<file path="src/rtl/vga_scan_gen.sv">
`default_nettype none
// ============================================================================
// vga_scan_gen : 640x480@60 VGA scan, 64x48 cell indices, aligned/blanked RGB
// Revision     : 1.0
// ============================================================================
module vga_scan_gen #(
    parameter int CLK_DIV   = 4,
    parameter int CELL      = 10,
    parameter int COLOR_LAT = 1,
    parameter int H_ACT     = 640,
    parameter int H_FP      = 16,
    parameter int H_SYNC    = 96,
    parameter int H_BP      = 48,
    parameter int V_ACT     = 480,
    parameter int V_FP      = 10,
    parameter int V_SYNC    = 2,
    parameter int V_BP      = 33
) (
    input  logic        clk,
    input  logic        rst_n,
    input  logic [11:0] color,
    output logic [5:0]  hIndex,
    output logic [5:0]  vIndex,
    output logic        pix_tick,
    output logic        frame_start,
    output logic [3:0]  vgaRed,
    output logic [3:0]  vgaGreen,
    output logic [3:0]  vgaBlue,
    output logic        Hsync,
    output logic        Vsync
);
    localparam int H_TOT = H_ACT + H_FP + H_SYNC + H_BP;
    localparam int V_TOT = V_ACT + V_FP + V_SYNC + V_BP;
    localparam int HW    = $clog2(H_TOT);
    localparam int VW    = $clog2(V_TOT);
    localparam int DW    = (CLK_DIV > 1) ? $clog2(CLK_DIV) : 1;
    localparam int SW    = (CELL > 1) ? $clog2(CELL) : 1;

    localparam logic [DW-1:0] DIV_LAST = DW'(CLK_DIV - 1);
    localparam logic [SW-1:0] SUB_LAST = SW'(CELL - 1);
    localparam logic [HW-1:0] H_LAST   = HW'(H_TOT - 1);
    localparam logic [HW-1:0] H_ACT_L  = HW'(H_ACT);
    localparam logic [HW-1:0] HS_BEG   = HW'(H_ACT + H_FP);
    localparam logic [HW-1:0] HS_END   = HW'(H_ACT + H_FP + H_SYNC);
    localparam logic [VW-1:0] V_LAST   = VW'(V_TOT - 1);
    localparam logic [VW-1:0] V_ACT_L  = VW'(V_ACT);
    localparam logic [VW-1:0] VS_BEG   = VW'(V_ACT + V_FP);
    localparam logic [VW-1:0] VS_END   = VW'(V_ACT + V_FP + V_SYNC);

    logic [DW-1:0] div;
    logic [HW-1:0] h, h_nx;
    logic [VW-1:0] v, v_nx;
    logic [SW-1:0] hsub, hsub_nx, vsub, vsub_nx;
    logic [5:0]    hcell, hcell_nx, vcell, vcell_nx;
    logic          run;
    logic          act0, hs0, vs0;
    logic          h_wrap, v_wrap;

    assign pix_tick    = (div == DIV_LAST);
    assign h_wrap      = (h == H_LAST);
    assign v_wrap      = (v == V_LAST);
    // The first tick after reset enters (0,0) rather than advancing past it.
    assign frame_start = pix_tick && (!run || (h_wrap && v_wrap));
    assign hIndex      = act0 ? hcell : 6'd0;
    assign vIndex      = act0 ? vcell : 6'd0;

    always_comb begin
        h_nx     = h;
        v_nx     = v;
        hsub_nx  = hsub;
        vsub_nx  = vsub;
        hcell_nx = hcell;
        vcell_nx = vcell;
        if (run) begin
            if (h_wrap) begin
                h_nx     = '0;
                hsub_nx  = '0;
                hcell_nx = '0;
                if (v_wrap) begin
                    v_nx     = '0;
                    vsub_nx  = '0;
                    vcell_nx = '0;
                end else begin
                    v_nx = v + VW'(1);
                    if (vsub == SUB_LAST) begin
                        vsub_nx  = '0;
                        vcell_nx = vcell + 6'd1;
                    end else begin
                        vsub_nx = vsub + SW'(1);
                    end
                end
            end else begin
                h_nx = h + HW'(1);
                if (hsub == SUB_LAST) begin
                    hsub_nx  = '0;
                    hcell_nx = hcell + 6'd1;
                end else begin
                    hsub_nx = hsub + SW'(1);
                end
            end
        end
    end

    always_ff @(posedge clk or negedge rst_n) begin
        if (!rst_n) begin
            div   <= '0;
            run   <= 1'b0;
            h     <= '0;
            v     <= '0;
            hsub  <= '0;
            vsub  <= '0;
            hcell <= '0;
            vcell <= '0;
            act0  <= 1'b0;
            hs0   <= 1'b1;
            vs0   <= 1'b1;
        end else begin
            div <= pix_tick ? '0 : div + DW'(1);
            if (pix_tick) begin
                run   <= 1'b1;
                h     <= h_nx;
                v     <= v_nx;
                hsub  <= hsub_nx;
                vsub  <= vsub_nx;
                hcell <= hcell_nx;
                vcell <= vcell_nx;
                act0  <= (h_nx < H_ACT_L) && (v_nx < V_ACT_L);
                hs0   <= !((h_nx >= HS_BEG) && (h_nx < HS_END));
                vs0   <= !((v_nx >= VS_BEG) && (v_nx < VS_END));
            end
        end
    end

    // Delay line matching the renderer's colour latency.
    logic [COLOR_LAT-1:0] act_d, hs_d, vs_d;

    generate
        if (COLOR_LAT == 1) begin : g_lat_one
            always_ff @(posedge clk or negedge rst_n) begin
                if (!rst_n) begin
                    act_d <= '0;
                    hs_d  <= '1;
                    vs_d  <= '1;
                end else if (pix_tick) begin
                    act_d <= act0;
                    hs_d  <= hs0;
                    vs_d  <= vs0;
                end
            end
        end else begin : g_lat_many
            always_ff @(posedge clk or negedge rst_n) begin
                if (!rst_n) begin
                    act_d <= '0;
                    hs_d  <= '1;
                    vs_d  <= '1;
                end else if (pix_tick) begin
                    act_d <= {act_d[COLOR_LAT-2:0], act0};
                    hs_d  <= {hs_d[COLOR_LAT-2:0], hs0};
                    vs_d  <= {vs_d[COLOR_LAT-2:0], vs0};
                end
            end
        end
    endgenerate

    always_ff @(posedge clk or negedge rst_n) begin
        if (!rst_n) begin
            vgaRed   <= 4'd0;
            vgaGreen <= 4'd0;
            vgaBlue  <= 4'd0;
            Hsync    <= 1'b1;
            Vsync    <= 1'b1;
        end else if (pix_tick) begin
            vgaRed   <= act_d[COLOR_LAT-1] ? color[11:8] : 4'd0;
            vgaGreen <= act_d[COLOR_LAT-1] ? color[7:4]  : 4'd0;
            vgaBlue  <= act_d[COLOR_LAT-1] ? color[3:0]  : 4'd0;
            Hsync    <= hs_d[COLOR_LAT-1];
            Vsync    <= vs_d[COLOR_LAT-1];
        end
    end
endmodule
`default_nettype wire
</file>
<file path="config.mk">
export PLATFORM = ihp-sg13g2
export DESIGN_NAME = vga_scan_gen
export DESIGN_NICKNAME = d
export VERILOG_FILES = /design/src/rtl/vga_scan_gen.sv
export SDC_FILE = /design/constraint.sdc
export NUM_CORES = 1
export LEC_CHECK = 0
export ABC_AREA = 1
export BUFFER_PORTS_ARGS = -buffer_cell sg13g2_buf_2
export CORE_ASPECT_RATIO = 1.2
export CORE_MARGIN = 22
export CORE_UTILIZATION = 54
export CTS_BUF_LIST = sg13g2_buf_4 sg13g2_buf_8
export DETAILED_ROUTE_END_ITERATION = 12
export PLACE_DENSITY = 0.8
export SYNTH_ARGS = -nofsm -noshare
export SYNTH_HDL_FRONTEND = slang
export SYNTH_SLANG_ARGS = --single-unit
</file>
<file path="constraint.sdc">
create_clock -name clk -period 1.4 [get_ports clk]
set_clock_uncertainty 0.15 [all_clocks]
set_input_delay 0.07 -clock clk [delete_from_list [all_inputs] [get_ports clk]]
set_output_delay 0.07 -clock clk [all_outputs]
set_load 0.01 [all_outputs]
</file>
[Word level (Yosys, flattened, before mapping)]
Index checks and enable logic that the tools add are counted.
Storage, ports and cells
  bits in registers: 63
  output and inout bits: 28
  logic and storage cells: 71
Operators by class
  add/subtract/negate cells: 7
  magnitude comparators: 6
  equal/unequal tests: 5
  muxes and demuxes: 19
  reduce and logical (&&, ||, !) cells: 15
Operators by type and width (count)
  $mux 10: 5
  $mux 6: 6
  $mux 4: 7
  $add 10x1->10 const B: 2
  $eq 10x10->1 const B: 2
  $lt 10x10->1 const B: 2
  $lt 10x9->1 const B: 2
  $add 6x1->6 const B: 2
  $ge 10x10->1 const B: 1
  $ge 10x9->1 const B: 1
  $add 4x1->4 const B: 2
  $eq 4x4->1 const B: 2
  $reduce_and 3->1: 2
  $logic_and 1x1->1: 5
  $reduce_and 4->1: 1
  $reduce_bool 2->1: 2
  $logic_not 1->1: 3
  $add 2x1->2 const B: 1
  $eq 2x2->1 const B: 1
  $mux 2: 1
  $reduce_and 2->1: 1
  $logic_or 1x1->1: 1

[Longest topological paths before layout]
Gate-level depths: netlist (run 1).
  word-level depth: 7
  gate-level depth with buffers: 14
  gate-level depth less buffers: 14

[Least setup slack after synthesis (run 1)]
Ideal clock, no wire load.
  path type: register to register
  start point: register h[8]
  end point: register vcell[3]
  library setup time: 124 ps
  arrival time: 1109 ps
  data required time: 1126 ps
  setup slack: 17 ps
  stages on the path, launching flop included: 10
  clock period less this slack: 1383 ps
  path through: dfrbpq_1 nand2_2 nor3_2 nand3_1 nor2_2 inv_4 nor2_2 nand3_1 nor3_1 nor3_2
Between the ends
  word-level cells in the longest chain between the ends: 2
RTL lines
  start, declared: line 51  | logic [HW-1:0] h, h_nx;
  start signal, assigned: line 121  | h <= h_nx;
  $eq 10x10->1: line 60  | assign h_wrap = (h == H_LAST);
  $reduce_and 4->1 (no source line)
  end signal, assigned: line 126  | vcell <= vcell_nx;
  end, declared: line 54  | logic [5:0] hcell, hcell_nx, vcell, vcell_nx;
No other way between the ends.
A chain may end at the register's enable or synchronous reset.

[Worst setup path in the final report (run 1)]
  start point: register h[7]
  end point: register hcell[3]
Between the ends
  word-level cells in the longest chain between the ends: 3
  elaborated cells on any way between the ends: 4
  classes of those cells: 1 x eq/ne; 1 x mux; 2 x reduce/logical
RTL lines
  $eq 10x10->1 (*): line 60
  $reduce_bool 2->1 (no source line)
  $reduce_and 3->1 (no source line)
  end signal, assigned: line 125  | hcell <= hcell_nx;
  end, declared: line 54
Mark *: on every way between the ends. The rest lies on a longest branch, timed or not.

==> flow_summary.json, run 1 <==
{
  "status": "complete, but fails checks",
  "violations": "max-fanout violations, negative setup slack",
  "required_ns": 1.44,
  "rr_startpoint": "h[7]",
  "pwr-share-comb": 0.024,
  "pwr-share-clk": 0.348,
  "die_h_um": 159,
  "ant_nets": 0,
  "holdWs_ns": 0.127,
  "final_cells": 560,
  "hold_viol": 0,
  "wl_metal3_mm": 4.49,
  "crit_type": "register to register",
  "whs_path_depth": 1,
  "final_core_util": 0.707,
  "grt_max_degree": 17,
  "cp-start-kind": "register",
  "clk_pin_slew_ns": 0.03,
  "cts_max_path_buffers": 2,
  "ys_ff_latch": 63,
  "reg2reg_slack_ns": -0.05,
  "track_usage": 0.0728,
  "syn_area_mm2": 0.00592,
  "grt_pass1_vias": 3079,
  "final_common_cell": "buf_1",
  "p_seq_frac": 0.628,
  "worst_pin_slew_ns": 0.246,
  "worstRegToRegCells": 7,
  "placed_cells": 508,
  "worst_slack_ns": -0.0496,
  "tapCellCount": 0,
  "antenna_cells": 0,
  "p_leak_nw": 248,
  "drtIter0Drc": 222,
  "vias_per_cell": 5.58,
  "drive_gt1_frac": 0.218,
  "swShare": 0.137,
  "dr.pass1.iters": 4,
  "avgSynthCellArea_um2": 14.6,
  "metal4_length_um": 599,
  "grt_pass1_wl_mm": 18.3,
  "rows": 30,
  "route.detailed.drc": 0,
  "cts_buffers": 17,
  "ys_types": 26,
  "whs_endpoint": "div[1]",
  "syn_inst": 407,
  "die_x_um": 140,
  "p_total_mw": 3.84,
  "gp_congestion": 0.517,
  "p_switching_uw": 528,
  "syn_nets": 421,
  "clock_latency_ns": 0.33,
  "worstSetupEndpointType": "register",
  "num_io_pins": 42,
  "wl_per_cell_um": 20.6,
  "maxSlewHeadroom": 0.902,
  "yosysSeqAreaShare": 0.521,
  "start_util": 0.547,
  "internal_power_mw": 3.31,
  "core_area_mm2": 0.0108,
  "grt-ovfl-total": 0,
  "clock_sink_count": 63,
  "htreeDepth": 4,
  "final_cell_mix": "76 x buf_1, 65 x inv_1, 53 x dfrbpq_1, 53 x buf_2, 52 x nand2_1",
  "yosys_warnings": 1,
  "min_path_type": "register to register",
  "reg2reg_to": "hcell[3]",
  "hpwl_mm": 8.54,
  "wirelength_metal2_mm": 6.45,
  "dieArea_mm2": 0.0222,
  "power.density_mw_per_mm2": 501,
  "cp.arrival_ns": 1.49,
  "drt-total-wl_mm": 11.6,
  "cts-root-buf": "buf_4",
  "area_delta_synth_final_pct": 29.4,
  "min_period_ns": 1.45,
  "portBuffers": 41,
  "drv_fanout": 1,
  "worstPathMaxFanout": 4,
  "drv_slew": 0,
  "drv_cap": 0,
  "ir_drop_mv": 8.84,
  "nets": 575,
  "vias": 3124,
  "preCtsSetupSlack_ns": -0.0601,
  "period_share": 1.04,
  "cts_tree": "done",
  "final-setup-viol-count": 4,
  "max_freq_ghz": 0.690,
  "min-delay-start": "div[1]",
  "rsz0062_at_grt": "yes",
  "grt_antenna_before_repair": 0
}
state kept, by name, indices dropped and copies added (netlist names), 2 cells and up:
signal,flops
vsub,4
vgaGreen,4
hsub,4
div,2
vgaBlue,4
vcell,6
vgaRed,4
v,10
hcell,6
h,10
cells by family after synthesis:
logic type      synth area share
simple gates               0.272
buf+inv                   0.0812
flops                      0.521
compound gates            0.0901
xor+xnor                  0.0294
mux                      0.00613
synth_stat cells:
library cell | number | area (um^2)
a21o_1 | 1 | 12.7
a21oi_1 | 26 | 236
a22oi_1 | 2 | 21.7
and2_1 | 3 | 27.2
and3_1 | 2 | 25.4
buf_1 | 9 | 65.3
dfrbpq_1 | 63 | 3090
inv_1 | 67 | 365
inv_2 | 4 | 29.0
inv_4 | 2 | 21.8
mux2_1 | 2 | 36.3
nand2_1 | 58 | 421
nand2_2 | 3 | 32.7
nand2b_1 | 5 | 45.4
nand3_1 | 34 | 308
nand3b_1 | 3 | 38.1
nand4_1 | 5 | 54.4
nor2_1 | 38 | 276
nor2_2 | 4 | 43.5
nor2b_1 | 5 | 45.4
nor3_1 | 24 | 218
nor3_2 | 2 | 32.7
nor4_1 | 4 | 43.5
o21ai_1 | 29 | 263
xnor2_1 | 10 | 145
xor2_1 | 2 | 29.0
how the worst max path moves through the flow:
stage	endpoint	depth (start not counted)	slack, ns	from
after floorplan	vcell[3]	9	0.02	h[8]
after global placement	act0	11	0.008	h[0]
after detailed placement	vs0	10	-0.06	h[0]
after CTS	act0	12	-0.002	h[5]
after global routing	hcell[3]	7	-0.18	h[7]
final	hcell[3]	7	-0.05	h[7]
worst max-delay path, stage by stage, from the launching register on:
cell and delay (ns):
dfrbpq_1 0.21, nor3_1 0.13, nand3_1 0.15, buf_2 0.13
a21oi_1 0.10, nand3_1 0.18, a22oi_1 0.17, a22oi_1 0.10
routing by layer:
metal	track usage	part of all wire
Metal5	0	0.0018
Metal4	0.00125	0.052
Metal2	0.194	0.56
Metal3	0.106	0.39
power groups by stage:
| stage | clock [mW] | sequential, mW | combinational (mW) |
|---|---|---|---|
| CTS | 1.37 | 2.41 | 0.0920 |
| floorplan | 0 | 2.43 | 0.00860 |
| global route | 1.45 | 2.41 | 0.0998 |
| finish | 1.34 | 2.41 | 0.0924 |
| global placement | 0 | 2.43 | 0.0681 |
| detailed placement | 0 | 2.43 | 0.0706 |
area by class of cell:
class | instances | area, um^2
fill | 499 | 3170
sequential | 63 | 3100
multi-input combinational | 262 | 2460
timing repair buffer | 144 | 1270
inverter | 73 | 421
clock buffer | 17 | 392
clock inverter | 1 | 5.44
stage by stage:
stage | area [um^2] | TNS (ns)
2_1_floorplan | 5920 | 0
3_3_place_gp | 6750 | 0
3_5_place_dp | 6750 | -0.179
4_1_cts | 7470 | -0.00167
5_1_grt | 7660 | -1.23
6_report | 7660 | -0.0860
what timing repair did:
item / 4_1_cts / 5_1_grt
endpoints found under the setup margin: 10 / 19
endpoints found under the hold margin: 21 / 0
hold buffers: 13 / 0
pin swaps: 4 / 12
setup buffers: 7 / 14
gates resized for setup: 19 / 23
Power figures use the tool's default switching activity.
==> run 2: changes to the inputs <==
--- a/config.mk
+++ b/config.mk
@@ -7,7 +7,6 @@
 export LEC_CHECK = 0
 export ABC_AREA = 1
 export BUFFER_PORTS_ARGS = -buffer_cell sg13g2_buf_2
-export CORE_ASPECT_RATIO = 1.2
 export CORE_MARGIN = 22
 export CORE_UTILIZATION = 54
 export CTS_BUF_LIST = sg13g2_buf_4 sg13g2_buf_8
==> run 2 against run 1 <==
The run still ends with max-fanout violations, negative setup slack unresolved. Routed wire length grew 0.35%. Final cell count grew 0.54%. Combinational power shrank 2%. Maximum frequency shrank 0.81%. First-iteration DRC count shrank 11%. Count of clock-buffer cells in the layout is the same. Setup slack lost 0.012 ns. Highest routed layer is now Metal4.
==> flow_summary.json, run 2 (synthesis gave the netlist of run 1 again) <==
{
  "worstPathMaxFanout": 3,
  "dpl_cell_area_mm2": 0.00674,
  "placed_cells": 507,
  "crit_chain": "nor2b_2 -> nand3_1 -> buf_1 -> nor2_2 -> nand2_2 -> nand2_2 -> nor2b_1 -> nand3_1 -> nand2b_1 -> nand2_1",
  "drv_fanout": 1,
  "violations": "max-fanout violations, negative setup slack",
  "core_area_mm2": 0.0107,
  "top_regs": "h (10), v (10)",
  "drv_cap": 0,
  "track_usage": 0.0738,
  "num_io_pins": 42,
  "nFillCells": 475,
  "worst_slack_ns": -0.0614,
  "tapCellCount": 0,
  "drive_gt1_frac": 0.265,
  "period_share": 1.04,
  "drtIter0Drc": 197,
  "min_period_ns": 1.46,
  "worstSetupEndpointType": "register",
  "finalSetupTns_ns": -0.0833,
  "cp.arrival_ns": 1.53,
  "crit_type": "register to register",
  "portBuffers": 41,
  "crit_end": "hs0",
  "path_buf_inv": 1,
  "p_total_mw": 3.84,
  "required_ns": 1.47,
  "final_cells": 563,
  "cts_buffers": 17,
  "htreeDepth": 4,
  "final-setup-viol-count": 2,
  "final_core_util": 0.727,
  "cts_max_path_buffers": 2,
  "final_area_mm2": 0.00777,
  "maxSlewHeadroom": 0.906,
  "status": "complete, but fails checks",
  "drt-total-wl_mm": 11.6,
  "nets": 578,
  "wl_per_cell_um": 20.6,
  "power.density_mw_per_mm2": 494,
  "reg2reg_slack_ns": -0.06,
  "crit_path_start": "h[1]",
  "vias": 3145,
  "hold_viol": 0,
  "min_path_type": "register to register",
  "critical_path.top_delay_family": "simple AND/OR/NAND/NOR gates",
  "antenna_cells": 0,
  "final_cell_mix": "71 x buf_1, 62 x inv_1, 61 x buf_2, 51 x dfrbpq_1, 46 x nand2_1",
  "vias_per_cell": 5.59,
  "cp_slowest_cell": "dfrbpq_2",
  "gp_congestion": 0.528,
  "hpwl_mm": 8.26,
  "cts-root-buf": "buf_4",
  "p_leak_nw": 236,
  "ir_drop_mv": 18.3,
  "crit_cells": 10,
  "cts_tree": "done",
  "rsz0062_at_grt": "yes",
  "worstRegToRegCells": 10,
  "dieArea_mm2": 0.0221,
  "clock_sink_count": 63,
  "rr_startpoint": "h[1]",
  "die_h_um": 149,
  "ant_nets": 0,
  "max_freq_ghz": 0.684,
  "worst_pin_slew_ns": 0.235,
  "clock_latency_ns": 0.33,
  "final_common_cell": "buf_1",
  "die_x_um": 149,
  "grt_antenna_before_repair": 0,
  "grt_pass1_wl_mm": 18.2,
  "max_stage_delay_ns": 0.20,
  "grt_max_degree": 17,
  "grt_pass1_vias": 3044,
  "holdWs_ns": 0.112,
  "area_delta_synth_final_pct": 31.2,
  "drv_slew": 0,
  "rows": 27,
  "cp-start-kind": "register",
  "grt-ovfl-total": 0,
  "dr.pass1.iters": 4,
  "preCtsSetupSlack_ns": -0.0148,
  "reg2reg_to": "hs0",
  "route.detailed.drc": 0,
  "clk_pin_slew_ns": 0.03,
  "start_util": 0.555
}
[run 2: layout make-up]
type / instances / area (um^2) / share of cell area
sequential: 63 / 3110 / 0.400
multi-input combinational: 262 / 2520 / 0.324
timing repair buffer: 147 / 1320 / 0.170
inverter: 73 / 426 / 0.0549
clock buffer: 17 / 392 / 0.0505
clock inverter: 1 / 5.44 / 0.000701
[run 2: worst min-delay path by stage]
stage | slack (ns) | start | cells past startpoint | endpoint
3_3_place_gp | 0.09 | color[7] | 3 | vgaGreen[3]
5_1_grt | 0.11 | color[11] | 4 | vgaRed[3]
4_1_cts | 0.11 | div[0] | 1 | div[0]
3_5_place_dp | 0.1 | color[7] | 3 | vgaGreen[3]
6_report | 0.11 | div[0] | 1 | div[0]
2_1_floorplan | 0.02 | rst_n | 0 | Hsync
[run 2: power by group]
part / internal, mW / switching, mW
clock: 0.861 / 0.476
combinational: 0.0475 / 0.0429
sequential: 2.41 / 0.00581
total: 3.31 / 0.525
[run 2: repair_timing]
item / in CTS / in global routing
pin swaps: 11 / 20
hold endpoints to repair: 21 / 0
resized for setup: 33 / 38
setup buffers: 16 / 13
hold buffers: 13 / 0
endpoints found under the setup margin: 7 / 24
[run 2: per-layer routing]
metal / global-route usage / share of wire / wire, um / vias up
Metal1: - / - / - / 1675
Metal2: 0.196 / 0.55 / 6380 / 1381
Metal3: 0.109 / 0.41 / 4710 / 89
Metal4: 0.00170 / 0.044 / 507 / 0
Metal5: 0 / 0 / 0 / -
[run 2: worst register-to-register path: cells and delay by family, from the launching register on]
family,cells,stage delay (ns)
DFF,1,0.20
and+or+nand+nor,9,0.88
buffers and inverters,1,0.13
==> run 3: changes to the inputs <==
--- a/config.mk
+++ b/config.mk
@@ -7,7 +7,7 @@
 export LEC_CHECK = 0
 export ABC_AREA = 1
 export BUFFER_PORTS_ARGS = -buffer_cell sg13g2_buf_2
-export CORE_MARGIN = 22
+export CORE_MARGIN = 20
 export CORE_UTILIZATION = 54
 export CTS_BUF_LIST = sg13g2_buf_4 sg13g2_buf_8
 export DETAILED_ROUTE_END_ITERATION = 12
==> run 3 against run 2 <==
Largest power group unchanged. Non-clock buffer count fell by 2. Via count rose by 0.95%. Clock power barely moved. Sequential power barely moved. Setup slack improved by 0.025 ns. Flip-flop and latch count did not move. The run still ends with max-fanout violations, negative setup slack unresolved. Total power rose by 0.34%. Sequential share of layout area fell by 0.18 points. Die area fell by 5.3%. First-iteration DRC count rose by 7.6%.
==> flow_summary.json, run 3 (synthesis gave the netlist of run 1 again) <==
{
  "drt-total-wl_mm": 12.3,
  "wl_metal3_mm": 4.73,
  "clk_pin_slew_ns": 0.03,
  "crit_type": "register to register",
  "max_stage_delay_ns": 0.19,
  "preCtsSetupSlack_ns": -0.0694,
  "maxSlewHeadroom": 0.897,
  "final_cells": 561,
  "nFillCells": 437,
  "nets": 576,
  "clock_latency_ns": 0.33,
  "final_area_mm2": 0.00779,
  "drv_fanout": 1,
  "p_leak_nw": 209,
  "cp_slowest_cell": "dfrbpq_1",
  "hpwl_mm": 8.35,
  "period_share": 1.03,
  "vias": 3175,
  "worstPathMaxFanout": 3,
  "min_path_type": "register to register",
  "cts-root-buf": "buf_4",
  "start_util": 0.579,
  "max_freq_ghz": 0.696,
  "dpl_cell_area_mm2": 0.00675,
  "core_area_mm2": 0.0102,
  "gp_congestion": 0.527,
  "ir_drop_mv": 5.42,
  "final-setup-viol-count": 4,
  "grt_pass1_vias": 2991,
  "swShare": 0.140,
  "cts_buffers": 17,
  "pwr-share-clk": 0.351,
  "rsz0062_at_grt": "yes",
  "status": "complete, but fails checks",
  "top_regs": "h (10), v (10)",
  "grt_antenna_before_repair": 0,
  "holdWs_ns": 0.119,
  "final_cell_mix": "73 x buf_1, 63 x inv_1, 54 x dfrbpq_1, 52 x buf_2, 51 x nand2_1",
  "worstSetupEndpointType": "register",
  "num_io_pins": 42,
  "final_common_cell": "buf_1",
  "clock_sink_count": 63,
  "worst_pin_slew_ns": 0.259,
  "hold_viol": 0,
  "cp.arrival_ns": 1.49,
  "htreeDepth": 4,
  "min_period_ns": 1.44,
  "wirelength_metal2_mm": 6.99,
  "placed_cells": 504,
  "cp-start-kind": "register",
  "drv_slew": 0,
  "metal4_length_um": 611,
  "route.detailed.drc": 0,
  "required_ns": 1.46,
  "dr.pass1.iters": 4,
  "p_seq_frac": 0.626,
  "pwr-share-comb": 0.024,
  "violations": "max-fanout violations, negative setup slack",
  "cp_common_cell": "nor2_2",
  "power.density_mw_per_mm2": 495,
  "grt_max_degree": 17,
  "cts_max_path_buffers": 2,
  "dieArea_mm2": 0.0209,
  "crit_chain": "inv_2 -> nor4_2 -> nor2b_1 -> buf_2 -> buf_8 -> a21oi_2 -> nor2_2 -> nand3_1 -> nor2_2 -> nor2_1 -> nor3_2",
  "die_x_um": 145,
  "die_h_um": 145,
  "tapCellCount": 0,
  "drv_cap": 0,
  "area_delta_synth_final_pct": 31.5,
  "grt-ovfl-total": 0,
  "drtIter0Drc": 212,
  "track_usage": 0.0784,
  "vias_per_cell": 5.66,
  "wl_per_cell_um": 22.0,
  "antenna_cells": 0,
  "worst_slack_ns": -0.0360,
  "cts_tree": "done",
  "grt_pass1_wl_mm": 18.8,
  "ant_nets": 0,
  "rows": 26,
  "drive_gt1_frac": 0.241,
  "p_switching_uw": 539,
  "portBuffers": 41,
  "internal_power_mw": 3.31
}
run 3: cell types whose count changed in the layout (fill, tap and decap cells not counted), sizes merged:
cell / previous run / this run
buf: 151 / 149
run 3: worst paths after layout:
path                       startpoint       end  slack (ns)  depth (start not counted)
min                            div[0]    div[0]        0.12                          1
min reg2reg                    div[0]    div[0]        0.12                          1
min in group asynchronous       rst_n      v[4]        0.18                          2
max reg2reg                      v[9]  vcell[3]       -0.04                         11
max in group asynchronous       rst_n   hsub[2]        0.45                          4
max                              v[9]  vcell[3]       -0.04                         11
run 3: metrics by stage:
step	power, mW	setup TNS [ns]	util
2_1_floorplan	2.44	0	-
3_3_place_gp	2.50	-0.0146	0.660
3_5_place_dp	2.50	-0.161	0.660
4_1_cts	3.87	-0.00509	0.735
5_1_grt	3.95	-1.10	0.761
6_report	3.85	-0.0928	0.761
run 3: layer usage:
metal | GRT usage | share of wire
Metal2 | 0.213 | 0.57
Metal3 | 0.111 | 0.38
Metal4 | 0.00153 | 0.050
Metal5 | 0 | 0
run 3: area by class of cell:
cell class | count | area [um^2] | share of cell area
multi-input combinational | 262 | 2510 | 0.322
clock buffer | 17 | 392 | 0.0503
sequential | 63 | 3100 | 0.398
inverter | 73 | 428 | 0.0550
timing repair buffer | 145 | 1350 | 0.174
clock inverter | 1 | 5.44 | 0.000699
run 3: power by group through the flow:
stage	Combinational, mW	Clock [mW]	Sequential [mW]
6_report	0.0912	1.35	2.41
5_1_grt	0.0995	1.44	2.41
2_1_floorplan	0.00860	0	2.43
3_5_place_dp	0.0685	0	2.43
4_1_cts	0.0901	1.37	2.41
3_3_place_gp	0.0664	0	2.43
run 3: timing repair:
item	in CTS	in global routing
pin swaps	6	21
hold endpoints to repair	24	0
setup buffers	9	18
hold buffers	13	0
cloned	0	0
setup endpoints to repair	9	23
gates resized for setup	23	32
run 3: critical path, delay by kind of cell, from the launching register on:
kind / cells / cell delay [ns]
compound gates: 1 / 0.04
buf+inv: 3 / 0.23
flops: 1 / 0.19
simple gates: 7 / 0.70
